**src/rtl/temp_sample_ctrl.sv**
```systemverilog
// Scheduled ADC conversion sequencer: periodic starts, per-conversion timeout,
// 4-sample moving average and an over-temperature alarm with hysteresis.
module temp_sample_ctrl #(
  parameter int SAMPLE_PERIOD = 50000,
  parameter int TIMEOUT       = 1000,
  parameter int ALARM_CODE    = 3643,
  parameter int HYST          = 16
) (
  input  logic        clk,
  input  logic        rst,
  input  logic        enable,
  input  logic        err_clr,
  output logic        adc_start,
  input  logic        adc_eoc,
  input  logic [11:0] adc_data,
  output logic [11:0] temp_avg,
  output logic        avg_valid,
  output logic        alarm,
  output logic        timeout_err,
  output logic [6:0]  seven_seg
);

  localparam int PW = $clog2(SAMPLE_PERIOD);
  localparam int TW = (TIMEOUT > 1) ? $clog2(TIMEOUT) : 1;
  localparam logic [PW-1:0] PERIOD_LAST = PW'(SAMPLE_PERIOD - 1);
  localparam logic [TW-1:0] TO_LAST     = TW'(TIMEOUT - 1);
  localparam logic [12:0]   SET_LVL     = 13'(ALARM_CODE);
  localparam logic [12:0]   CLR_LVL     = 13'(ALARM_CODE + HYST);

  typedef enum logic [2:0] {IDLE, START, CONVERT, UPDATE, WAIT} state_t;

  state_t        state, state_next;
  logic [PW-1:0] period_cnt;
  logic [TW-1:0] to_cnt;
  logic          timeout_hit;
  logic [11:0]   sample;
  logic [11:0]   sbuf [4];
  logic [1:0]    wr_ptr;
  logic [2:0]    fill, fill_next;
  logic [13:0]   sum, sum_next;
  logic [11:0]   evicted;
  logic          alarm_next;

  // NOTE: every output of this block gets a default before the case so no
  // path leaves a signal unassigned, which would infer a latch.
  always_comb begin
    state_next  = state;
    adc_start   = 1'b0;
    timeout_hit = 1'b0;
    unique case (state)
      IDLE:    if (enable) state_next = START;
      START: begin
        adc_start  = 1'b1;
        state_next = CONVERT;
      end
      CONVERT: begin
        if (adc_eoc) begin
          state_next = UPDATE;
        end else if (to_cnt == TO_LAST) begin
          timeout_hit = 1'b1;
          state_next  = WAIT;
        end
      end
      UPDATE:  state_next = WAIT;
      WAIT: begin
        if (!enable)                     state_next = IDLE;
        else if (period_cnt == PERIOD_LAST) state_next = START;
      end
      default: state_next = IDLE;
    endcase
  end

  // Moving-average update; the evicted slot only counts once the buffer is full.
  always_comb begin
    evicted    = (fill == 3'd4) ? sbuf[wr_ptr] : 12'd0;
    sum_next   = sum - {2'b00, evicted} + {2'b00, sample};
    fill_next  = (fill == 3'd4) ? 3'd4 : fill + 3'd1;
    alarm_next = alarm;
    if ({1'b0, sum_next[13:2]} <= SET_LVL)     alarm_next = 1'b1;
    else if ({1'b0, sum_next[13:2]} > CLR_LVL) alarm_next = 1'b0;
  end

  // NOTE: sequential state uses non-blocking assignments only, so every
  // register samples pre-edge values regardless of statement order.
  always_ff @(posedge clk) begin
    if (rst) begin
      state       <= IDLE;
      period_cnt  <= '0;
      to_cnt      <= '0;
      sample      <= '0;
      wr_ptr      <= '0;
      fill        <= '0;
      sum         <= '0;
      temp_avg    <= '0;
      avg_valid   <= 1'b0;
      alarm       <= 1'b0;
      timeout_err <= 1'b0;
      // NOTE: the sample buffer is cleared too; it is only four words and a
      // defined reset state keeps the running sum consistent with its contents.
      for (int i = 0; i < 4; i++) sbuf[i] <= '0;
    end else begin
      state     <= state_next;
      avg_valid <= 1'b0;

      if (state_next == START)  period_cnt <= '0;
      else if (state != IDLE)   period_cnt <= period_cnt + 1'b1;

      unique case (state)
        START:   to_cnt <= '0;
        CONVERT: begin
          if (adc_eoc) sample <= adc_data;
          else         to_cnt <= to_cnt + 1'b1;
        end
        UPDATE: begin
          sbuf[wr_ptr] <= sample;
          wr_ptr       <= wr_ptr + 2'd1;
          fill         <= fill_next;
          sum          <= sum_next;
          if (fill_next == 3'd4) begin
            temp_avg  <= sum_next[13:2];
            avg_valid <= 1'b1;
            alarm     <= alarm_next;
          end
        end
        default: ;
      endcase

      // A timeout in the same cycle as a clear keeps the flag set.
      if (timeout_hit)  timeout_err <= 1'b1;
      else if (err_clr) timeout_err <= 1'b0;
    end
  end

  assign seven_seg = alarm ? 7'b1001001 : 7'b1111111;

endmodule
```
**config.mk**
```make
export PLATFORM = ihp-sg13g2
export DESIGN_NAME = temp_sample_ctrl
export DESIGN_NICKNAME = d
export VERILOG_FILES = /design/src/rtl/temp_sample_ctrl.sv
export SDC_FILE = /design/constraint.sdc
export NUM_CORES = 1
export LEC_CHECK = 0
export BUFFER_PORTS_ARGS = -buffer_cell sg13g2_buf_1
export CAP_MARGIN = 20
export CORE_MARGIN = 20
export CORE_UTILIZATION = 28
export CTS_CLUSTER_DIAMETER = 50
export DETAILED_ROUTE_END_ITERATION = 8
export MAX_ROUTING_LAYER = Metal4
export PLACE_DENSITY_LB_ADDON = 0.12
export SLEW_MARGIN = 20
export SYNTH_ARGS = -nofsm -noshare
export SYNTH_HDL_FRONTEND = slang
export SYNTH_SLANG_ARGS = --single-unit
```
**constraint.sdc**
```tcl
create_clock -name clk -period 4.9 [get_ports clk]
set_clock_uncertainty 0.05 [all_clocks]
set_input_delay 0.245 -clock clk [delete_from_list [all_inputs] [get_ports clk]]
set_output_delay 0.245 -clock clk [all_outputs]
set_load 0.005 [all_outputs]
```
# ---- Yosys cells after proc, flatten, opt, wreduce, memory -nomap -nowiden
# Memories as Yosys holds them, arrays and structs flattened. A register that Yosys moved wholly into a read port is not among the register bits.
# Cells that the tools add are included.
# W data, S select, Z words.
dict set report word_totals {
  in_bits 17
  output_inout_bits 23
  register_bits 75
  wordCells 73
  mem_bits_rw 48
  memories 1
}
# memory depth word_bits read_ports rd_ports_with_merged_regs wr line
set mem_list {}
lappend mem_list {sbuf 4 12 1 1 4 37} ;# logic [11:0] sbuf [4];
dict set report classes {
  order_cmp 2
  bitwise_logic 1
  eq_ne 10
  n_reduce_logical 12
  n_addsub 6
  muxes 30
}
# cell n
set ops {}
lappend ops {{$mux W12} 2}
lappend ops {{$pmux W10 S2} 1}
lappend ops {{$mux W3} 6}
lappend ops {{$add A16 B1 Y16 const B} 1}
lappend ops {{$eq A16 B16 Y1 const B} 1}
lappend ops {{$mux W1} 15}
lappend ops {{$pmux W3 S5} 1}
lappend ops {{$add A14 B12 Y14} 1}
lappend ops {{$sub A14 B12 Y14} 1}
lappend ops {{$gt A12 B12 Y1 const B} 1}
lappend ops {{$le A12 B12 Y1 const B} 1}
lappend ops {{$reduce_or A12 Y1} 1}
lappend ops {{$add A10 B1 Y10 const B} 1}
lappend ops {{$eq A10 B10 Y1 const B} 1}
lappend ops {{$mux W10} 1}
lappend ops {{$eq A3 B3 Y1 const B} 3}
lappend ops {{$eq A3 B1 Y1 const B} 2}
lappend ops {{$eq A3 B2 Y1 const B} 2}
lappend ops {{$mux W2} 3}
lappend ops {{$mux W6} 1}
lappend ops {{$reduce_and A2 Y1} 3}
lappend ops {{$reduce_bool A2 Y1} 3}
lappend ops {{$reduce_or A2 Y1} 2}
lappend ops {{$add A3 B1 Y3 const B} 1}
lappend ops {{6 further kinds} 6}

# ---- Longest topological paths before layout
# Gate-level depths: netlist of the first run.
dict set report logic_depth {
  ltp_word 7
  mapped_depth 19
  depth_no_buf 14
}

# ---- Worst setup path after synthesis of the first run
# No wires, ideal clock.
dict set report synth_timing {
  kind {reg2reg}
  start {register (tool-made name)}
  end {register alarm}
  arrival_ps 2404
  setup_time_ps 138
  path_slack_ps 2308
  t_required_ps 4712
  path_stages_with_launch 19
  n_path_buf 4
  period_less_slack_ps 2592
  path_cell_list {dfrbpq_1 -> buf_16 -> buf_16 -> mux4_1 -> nand3_1 -> xnor2_1 -> a22oi_1 -> nor2_1 -> a22oi_1 -> buf_4 -> a221oi_1 -> buf_8 -> a21o_2 -> nand4_1 -> nor4_2 -> nor2_1 -> a22oi_1 -> a21oi_1 -> a221oi_1}
}
# item line
set synth_lines {}
lappend synth_lines {{end signal, assigned} 122} ;# alarm <= alarm_next;
lappend synth_lines {{end, declared} 18} ;# output logic alarm,

==> metrics, run 1 <==
Final setup viols=0; Final Hold Fails=0; Final min period=3500 ps; Synth-to-Final Area Change=18.1%; initial antenna violation count=0; Max Slew Vio Count=0; antenna diode count=0; Clock Sinks=125; DRC=0; clk slew on worst S/H paths=20 ps; core area=47700 µm²; Max stage delay on crit path=400 ps; Post-CTS Resized=0; Filler cells=3160; final wirelength=27400 µm; routed len/inst=24.9 µm; pwr/cell area=180 nW/µm²; Final #Nets=1116; Post-CTS Setup Bufs=0; die area=68400 µm²; RSZ-0062 raised after global routing=no; fin crit share=71.5%; Metal2 usage=13.1%; Netlist cell types=43; GRT Max-Usage Layer=Metal2; H-tree Lvls=5; Clock Path Buffers=3; Die Ht=262 µm; max-fanout violation count=1; CP Launch Type=register; largest net degree at the start of global routing=17; critical path class=register to register; max-cap check violation count=0; Worst Hold Slack=34.8 ps; worst path arrival time=3690 ps; maximum VDD drop=4.67 mV; synth warn=1; CP max-delay cell=dfrbpq_1; TritonCTS clock tree=built; vias in the first global route=6463; gp weighted congestion=0.584; well tap count=0; IO Pins=40; Seq cells post-synth=125; Worst Hold Class=primary input to register; crit-path max FO=8; Tot Pwr=2.92 mW; Mean Syn Cell Area=15.4 µm²; Metal4 GRT Util=0%; hpwl dp=21000 µm; TNS Setup=0 ps; IO buf count=36; hold_buf cts=10; Routed Antenna Nets=0; Root Buffer=buf_8; worst slew pin tran=530 ps; gr ovfl total=0; post-synthesis sequential area ratio=44.5%; top_reg_cell synth=dfrbpq_1; Leakage=2030 nW; DRT Pass-1 Iters=4; GR Layer Usage Metal3=9.14%; cts bufs inserted=49; initial core utilization=28.8%; Clock Latency Late Sink=380 ps; share of post-route cells with drive strength above 1=5.82%; total vias in the final route=6240; first-pass GRT wire length=43200 µm; f_max=285 MHz; Crit. End Element=register; worst endpoint required time=5080 ps; Die X-Extent=262 µm; Total GRT Usage=7.55%; Slew headroom=78.9%; Avg Vias per Cell=5.67; crit-path cells=buf_1, mux4_1, nand3_1, xnor2_1, a22oi_1, nor2_1, a22oi_1, a221oi_1, buf_1, a21o_2, nand2_1, mux2_1, nand4_1, xor2_1, a21oi_1, a221oi_1; violated checks=max-fanout violations; cells after synthesis=892; R2R setup slack=1400 ps; post-synthesis cell area=13700 µm²; 1st-iter DRT viols=194; row count=57; min-delay src=adc_data[1]; outcome=finished, violations left
==> path summary, 6_finish.rpt <==
| check | endpoint | depth (start not counted) |
|---|---|---|
| worst max-delay path | alarm | 16 |
| worst min-delay path | sample[1] | 3 |
| worst max register to register | alarm | 16 |
| worst min register to register | sbuf[3][7] | 2 |
==> cell families (layout without fill, tap and decap cells) <==
family / after synthesis / in the layout / share of synthesized area, %
AO/OA/AOI/OAI: 155 / 155 / 11.2
XOR/XNOR: 75 / 75 / 7.92
buffers and inverters: 99 / 180 / 6.90
flip-flops: 125 / 125 / 44.5
multiplexers: 14 / 14 / 3.59
other: 1 / 128 / 0.0528
AND/OR/NAND/NOR: 423 / 423 / 25.8
==> layout by cell type (no fill, tap or decap), types with 2 or more instances in the layout <==
cell,n
nor3_2,2
xnor2_1,49
nor3_1,23
or2_1,9
nand3_1,57
inv_1,22
a21o_1,10
or2_2,2
buf_8,33
mux4_1,12
nor4_1,11
buf_16,16
a21oi_1,48
a21oi_2,2
o21ai_1,68
and4_1,3
nor2b_1,9
a21o_2,2
nand2_1,144
xor2_1,26
a22oi_1,15
mux2_1,2
a221oi_1,10
nor2_1,99
and2_1,23
and3_1,3
nand4_1,15
dfrbpq_1,125
dlygate4sd3_1,10
tiehi,128
buf_1,97
nand3b_1,3
nand2b_1,12
or4_1,2
==> metal layers <==
layer,wire [µm],part of all wire [%]
Metal5,0,0
Metal4,133,0.49
Metal3,12600,46
Metal2,14600,53
==> through the flow <==
step | setup slack, ps | std cells | utilization, % | cell area (µm²)
detailed placement | 1420 | 1038 | 30.5 | 14500
global placement | 1550 | 1038 | 30.5 | 14500
global route | 1090 | 1100 | 34.0 | 16200
finish | 1400 | 1100 | 34.0 | 16200
CTS | 1430 | 1100 | 34.0 | 16200
floorplan | 2310 | 1019 | - | 14700
==> power by group <==
group / total [mW] / switching [mW] / internal (mW)
Sequential: 1.40 / 0.00953 / 1.40
Combinational: 0.141 / 0.0879 / 0.0533
Clock: 1.37 / 0.402 / 0.968
==> cells in the mapped netlist, types with 10 or more instances <==
master	instances	share of area [%]
buf_4	11	1.2
a221oi_1	10	1.1
mux4_1	12	3.3
nor4_1	11	0.87
a21o_1	10	0.92
o21ai_1	68	4.5
inv_1	19	0.75
nand4_1	15	1.2
nor3_1	23	1.5
xor2_1	26	2.7
xnor2_1	49	5.2
dfrbpq_1	125	45
a21oi_1	48	3.2
a22oi_1	15	1.2
nand2b_1	12	0.79
and2_1	23	1.5
nor2_1	99	5.2
buf_1	55	2.9
nand2_1	144	7.6
nand3_1	57	3.8
==> state kept, by name, summed over array words and instances (netlist names), 2 cells and up, named ones only <==
| name | flops |
|---|---|
| sbuf | 48 |
| period_cnt | 16 |
| sum | 14 |
| sample | 12 |
| temp_avg | 12 |
| to_cnt | 10 |
| fill | 3 |
| state | 3 |
| wr_ptr | 2 |
==> worst max-delay path: cells and delay by family (launching register included) <==
| family | cells | cell delay (ps) |
|---|---|---|
| compound gates | 6 | 910 |
| xor+xnor | 2 | 380 |
| buf+inv | 2 | 590 |
| flops | 1 | 400 |
| mux | 2 | 410 |
| simple gates | 4 | 620 |
==> area by class of cell <==
class                   count  area, µm²  share of cell area (%)
clock buffers              49       1500                    9.27
clock inverters             3       16.3                   0.101
flip-flops and latches    125       6120                    37.7
repair buffers            107        867                    5.34
tie cells                 128        929                    5.72
multi-input cells         667       6670                    41.1
inverters                  21        122                   0.749
No activity file was read; power rests on OpenSTA's default activity.
==> run 2, diff against run 1 <==
==> constraint.sdc (replaced) <==
create_clock -name clk -period 2.95 [get_ports clk]
set_clock_uncertainty 0.05 [all_clocks]
set_input_delay 0.1475 -clock clk [delete_from_list [all_inputs] [get_ports clk]]
set_output_delay 0.1475 -clock clk [all_outputs]
set_load 0.005 [all_outputs]
==> run 2 against run 1 <==
  * The run still ends with max-fanout violations unresolved
  * Setup slack worse by 1200 ps
  * Power up 66%
  * Worst hold slack worse by 6.5 ps
  * Clock power up 66%
  * Count of clock-buffer cells in the layout unchanged
  * Flip-flop and latch count unchanged
  * Via count up 1.0%
  * Die area unchanged
  * Routed wire length up 1.5%
  * Global-route usage up 0.11 points
  * Design area up 2.0%
  * Critical path type unchanged
==> metrics, run 2 (same netlist as run 1, synthesis figures left out) <==
violated checks=max-fanout violations; Clock Path Buffers=3; Clock Sinks=125; Worst Hold Slack=28.3 ps; CP Launch Type=register; worst endpoint required time=3130 ps; commonest cells after routing, fill and taps aside=nand2_1, tiehi, dfrbpq_1; pwr/cell area=293 nW/µm²; Final setup viols=0; Worst Hold Class=primary input to register; most common library cell in the layout ignoring fill and taps=nand2_1; Die X-Extent=262 µm; Slew headroom=67.1%; crit-path max FO=8; Routed Antenna Nets=0; Tot Pwr=4.85 mW; routed len/inst=24.6 µm; clk slew on worst S/H paths=30 ps; Final WS setup=228 ps; f_max=367 MHz; TritonCTS clock tree=built; share of post-route cells with drive strength above 1=6.90%; Leakage=2000 nW; antenna diode count=0; gp weighted congestion=0.587; Die Ht=262 µm; Root Buffer=buf_8; outcome=finished, violations left; Total GRT Usage=7.66%; Final Hold Fails=0; first-pass GRT wire length=43900 µm; maximum VDD drop=4.05 mV; Max stage delay on crit path=250 ps; worst path arrival time=2900 ps; IO Pins=40; hpwl dp=21400 µm; Placement Setup Slack=19.9 ps; DRT Pass-1 Iters=4; Final #Nets=1147; Clock Latency Late Sink=370 ps; crit-path cells=nor2b_2, nand3_1, buf_4, buf_1, nor3_2, and3_1, a22oi_1, and3_1, a221oi_1, buf_2, buf_1, a21o_1, nand4_1, nor4_2, nor2_1, a22oi_1, a21oi_1, a221oi_1; IO buf count=36; CP bufs+invs=4; H-tree Lvls=5; max-fanout violation count=1; initial antenna violation count=0; well tap count=0; largest net degree at the start of global routing=17; cts bufs inserted=49; top flop regs=sbuf: 48 flops, period_cnt: 16 flops, sum: 14 flops; DRC=0; final wirelength=27800 µm; fin crit share=92.3%; Synth-to-Final Area Change=20.5%; die area=68400 µm²; CP top delay family=simple AND/OR/NAND/NOR gates; max-cap check violation count=0; worst slew pin tran=826 ps; Crit. End Element=register; core area=47700 µm²; Final min period=2720 ps; Top reg by flops=sbuf; flip-flop count of the largest register after layout=48; Max Slew Vio Count=0; initial core utilization=28.8%; CP max-delay cell=nor4_2; row count=57; 1st-iter DRT viols=210; vias in the first global route=6586; Avg Vias per Cell=5.57; total vias in the final route=6304; gr ovfl total=0; critical path class=register to register
-- run 2: changes by cell type in the layout (fill, tap and decap cells not counted), moves of 2 or more --
cell / change
buf_1: +16
buf_2: +6
dlygate4sd3_1: +5
buf_4: +3
nor2_1: -2
nor2_2: +2
-- run 2: path summary, 6_finish.rpt --
check	from	endpoint	slack, ps	cells after the start
setup / recovery	fill[2]	alarm	230	18
hold / removal	adc_eoc	to_cnt[0]	30	4
setup reg to reg	fill[2]	alarm	230	18
hold reg to reg	sbuf[3][3]	sbuf[3][3]	230	2
-- run 2: repair_timing --
item                                    4_1_cts  5_1_grt
setup buffers                                 0       13
hold buffers                                 15        0
gates resized for setup                       0       10
endpoints found under the hold margin        16        0
endpoints found under the setup margin        0       10
-- run 2: area by class of cell --
| type | instances | area [µm²] |
|---|---|---|
| fillers | 3197 | 31100 |
| multi-input cells | 667 | 6680 |
| flip-flops and latches | 125 | 6130 |
| clock buffers | 49 | 1500 |
| repair buffers | 138 | 1190 |
| tie cells | 128 | 929 |
| inverters | 21 | 122 |
| clock inverters | 3 | 16.3 |
-- run 2: power by group --
group | switching [mW] | internal [mW]
sequential | 0.0136 | 2.32
clock | 0.661 | 1.61
combinational | 0.149 | 0.0950
total | 0.823 | 4.02
-- run 2: per-layer routing --
metal   wire length (µm)  global-route usage [%]  share of wire, %
Metal2             14900                    13.4                54
Metal5                 0                       -                 0
Metal4               328                       0               1.2
Metal3             12600                    9.16                45
-- run 2: worst min-delay path, cell delays in order --
cell and delay, ps:
buf_1 120, nor3_1 70, a21oi_1 50, nor2_1 30
-- run 2: per-stage QoR --
stage               std cells  setup TNS, ps  area (µm²)  utilization, %
finish                   1131              0       16600            34.7
global route             1131          -9.00       16600            34.7
CTS                      1118              0       16400            34.4
detailed placement       1051              0       14600            30.7
global placement         1051              0       14600            30.7
floorplan                1019              0       14700               -
==> run 3, diff against run 2 <==
--- a/config.mk
+++ b/config.mk
@@ -7,6 +7,8 @@
 export LEC_CHECK = 0
 export BUFFER_PORTS_ARGS = -buffer_cell sg13g2_buf_1
 export CAP_MARGIN = 20
+export CELL_PAD_IN_SITES_DETAIL_PLACEMENT = 0
+export CELL_PAD_IN_SITES_GLOBAL_PLACEMENT = 1
 export CORE_MARGIN = 20
 export CORE_UTILIZATION = 28
 export CTS_CLUSTER_DIAMETER = 50
==> run 3 against run 2 <==
  * Routed wire length grew 1.7%
  * Sequential share of layout area fell by 0.17 points
  * Die area is the same
  * The run still ends with max-fanout violations unresolved
  * Maximum frequency is 4.6% lower
  * Flip-flop and latch count unchanged
  * Sequential power hardly changed
  * Clock power about the same
  * Critical endpoint unchanged
==> metrics, run 3 (same netlist as run 1, synthesis figures left out) <==
final wirelength=28300 µm; 1st-iter DRT viols=240; Crit. End Element=register; violated checks=max-fanout violations; gr ovfl total=0; maximum VDD drop=3.87 mV; Synth-to-Final Area Change=21.0%; Slew headroom=75.2%; TNS Setup=0 ps; first-pass GRT wire length=44600 µm; Tot Pwr=4.87 mW; Die X-Extent=262 µm; Layout Utilization=34.9%; CP bufs+invs=3; antenna diode count=0; Filler cells=3159; well tap count=0; crit-path max FO=7; hpwl dp=21600 µm; clk slew on worst S/H paths=30 ps; cts bufs inserted=49; Final Hold Fails=0; total vias in the final route=6376; flip-flop count of the largest register after layout=48; Final #Nets=1156; die area=68400 µm²; DRC=0; crit-path cells=mux4_1, buf_1, nor4_1, or4_1, a21o_1, a22oi_1, buf_1, and3_1, o21ai_1, buf_2, a21o_2, a22oi_1, nor3_2, xnor2_1, nand3_1, nand3_1, a221oi_1; outcome=finished, violations left; Max stage delay on crit path=320 ps; combined area of the multi-input logic cells=6700 µm²; top flop regs=sbuf: 48 flops, period_cnt: 16 flops, sum: 14 flops; initial antenna violation count=0; Storage cell area=6130 µm²; worst endpoint required time=3130 ps; DRT Pass-1 Iters=4; critical path class=register to register; Clock Sinks=125; Max Slew Vio Count=0; fin crit share=96.8%; Clock Latency Late Sink=370 ps; Die Ht=262 µm; CP max-delay cell=mux4_1; CP Launch Type=register; IO buf count=36; largest net degree at the start of global routing=17; worst path arrival time=3030 ps; CP top delay family=simple AND/OR/NAND/NOR gates; gp weighted congestion=0.588; Total GRT Usage=7.75%; max-cap check violation count=0; pwr/cell area=293 nW/µm²; TritonCTS clock tree=built; worst slew pin tran=621 ps; Final min period=2850 ps; Clock Path Buffers=3; core area=47700 µm²; f_max=350 MHz; Avg Vias per Cell=5.59; Leakage=2000 nW; Root Buffer=buf_8; Final setup viols=0; Worst Hold Class=primary input to register; vias in the first global route=6682; most common library cell in the layout ignoring fill and taps=nand2_1; R2R setup slack=100 ps; row count=57; commonest cells after routing, fill and taps aside=nand2_1, tiehi, dfrbpq_1; H-tree Lvls=5; share of post-route cells with drive strength above 1=7.28%; initial core utilization=28.8%; Routed Antenna Nets=0; routed len/inst=24.8 µm; IO Pins=40; Top reg by flops=sbuf; max-fanout violation count=1
## run 3: changes by cell type in the layout (fill, tap and decap cells not counted)
cell / before / now
nor2_2: 3 / 4
nor3_2: 2 / 3
nand2_2: 2 / 3
nor2_1: 97 / 96
nor3_1: 23 / 22
nand2_1: 143 / 142
buf_1: 113 / 120
buf_4: 3 / 2
buf_2: 6 / 9
## run 3: worst paths after layout
kind / cells after the start / to / startpoint
worst max-delay path: 17 / alarm / register
worst min-delay path: 3 / state[2] / rst
worst max register to register: 17 / alarm / register
worst min register to register: 2 / sbuf[3][9] / sbuf[3][9]
## run 3: metal layers
layer / track usage [%] / routed length [µm]
Metal2: 13.0 / 14900
Metal3: 9.70 / 13200
Metal4: 0 / 188
Metal5: - / 0
## run 3: worst register-to-register path: stages, from the launching register on
cell and delay [ps]:
dfrbpq_2 220, mux4_1 320, buf_1 120, nor4_1 190
or4_1 190, a21o_1 130, a22oi_1 120, buf_1 100
and3_1 80, o21ai_1 160, buf_2 140, a21o_2 140
a22oi_1 90, nor3_2 180, xnor2_1 150, nand3_1 80
nand3_1 120, a221oi_1 140
## run 3: layout make-up
| type | count | share of cell area (%) |
|---|---|---|
| inverters | 21 | 0.730 |
| clock inverters | 3 | 0.0981 |
| repair buffers | 147 | 7.51 |
| flip-flops and latches | 125 | 36.8 |
| clock buffers | 49 | 9.04 |
| tie cells | 128 | 5.58 |
| multi-input cells | 667 | 40.2 |
## run 3: repair_timing
| item | CTS | global route |
|---|---|---|
| setup buffers | 0 | 19 |
| resized for setup | 0 | 11 |
| setup endpoints to repair | 0 | 8 |
| endpoints found under the hold margin | 15 | 0 |
| hold buffers | 15 | 0 |
## run 3: per-stage QoR
stage	instance area, µm²	hold slack (ps)	std cells	setup WS [ps]
2_1_floorplan	14700	203	1019	358
3_3_place_gp	14700	226	1054	117
3_5_place_dp	14700	231	1054	56.2
4_1_cts	16400	137	1121	60.7
5_1_grt	16600	152	1140	-92.1
6_report	16600	142	1140	95.6
## run 3: where the power goes
group,internal (mW),switching [mW],total (mW)
clock,1.61,0.678,2.29
sequential,2.32,0.0138,2.33
combinational,0.0987,0.152,0.250
total,4.02,0.843,4.87
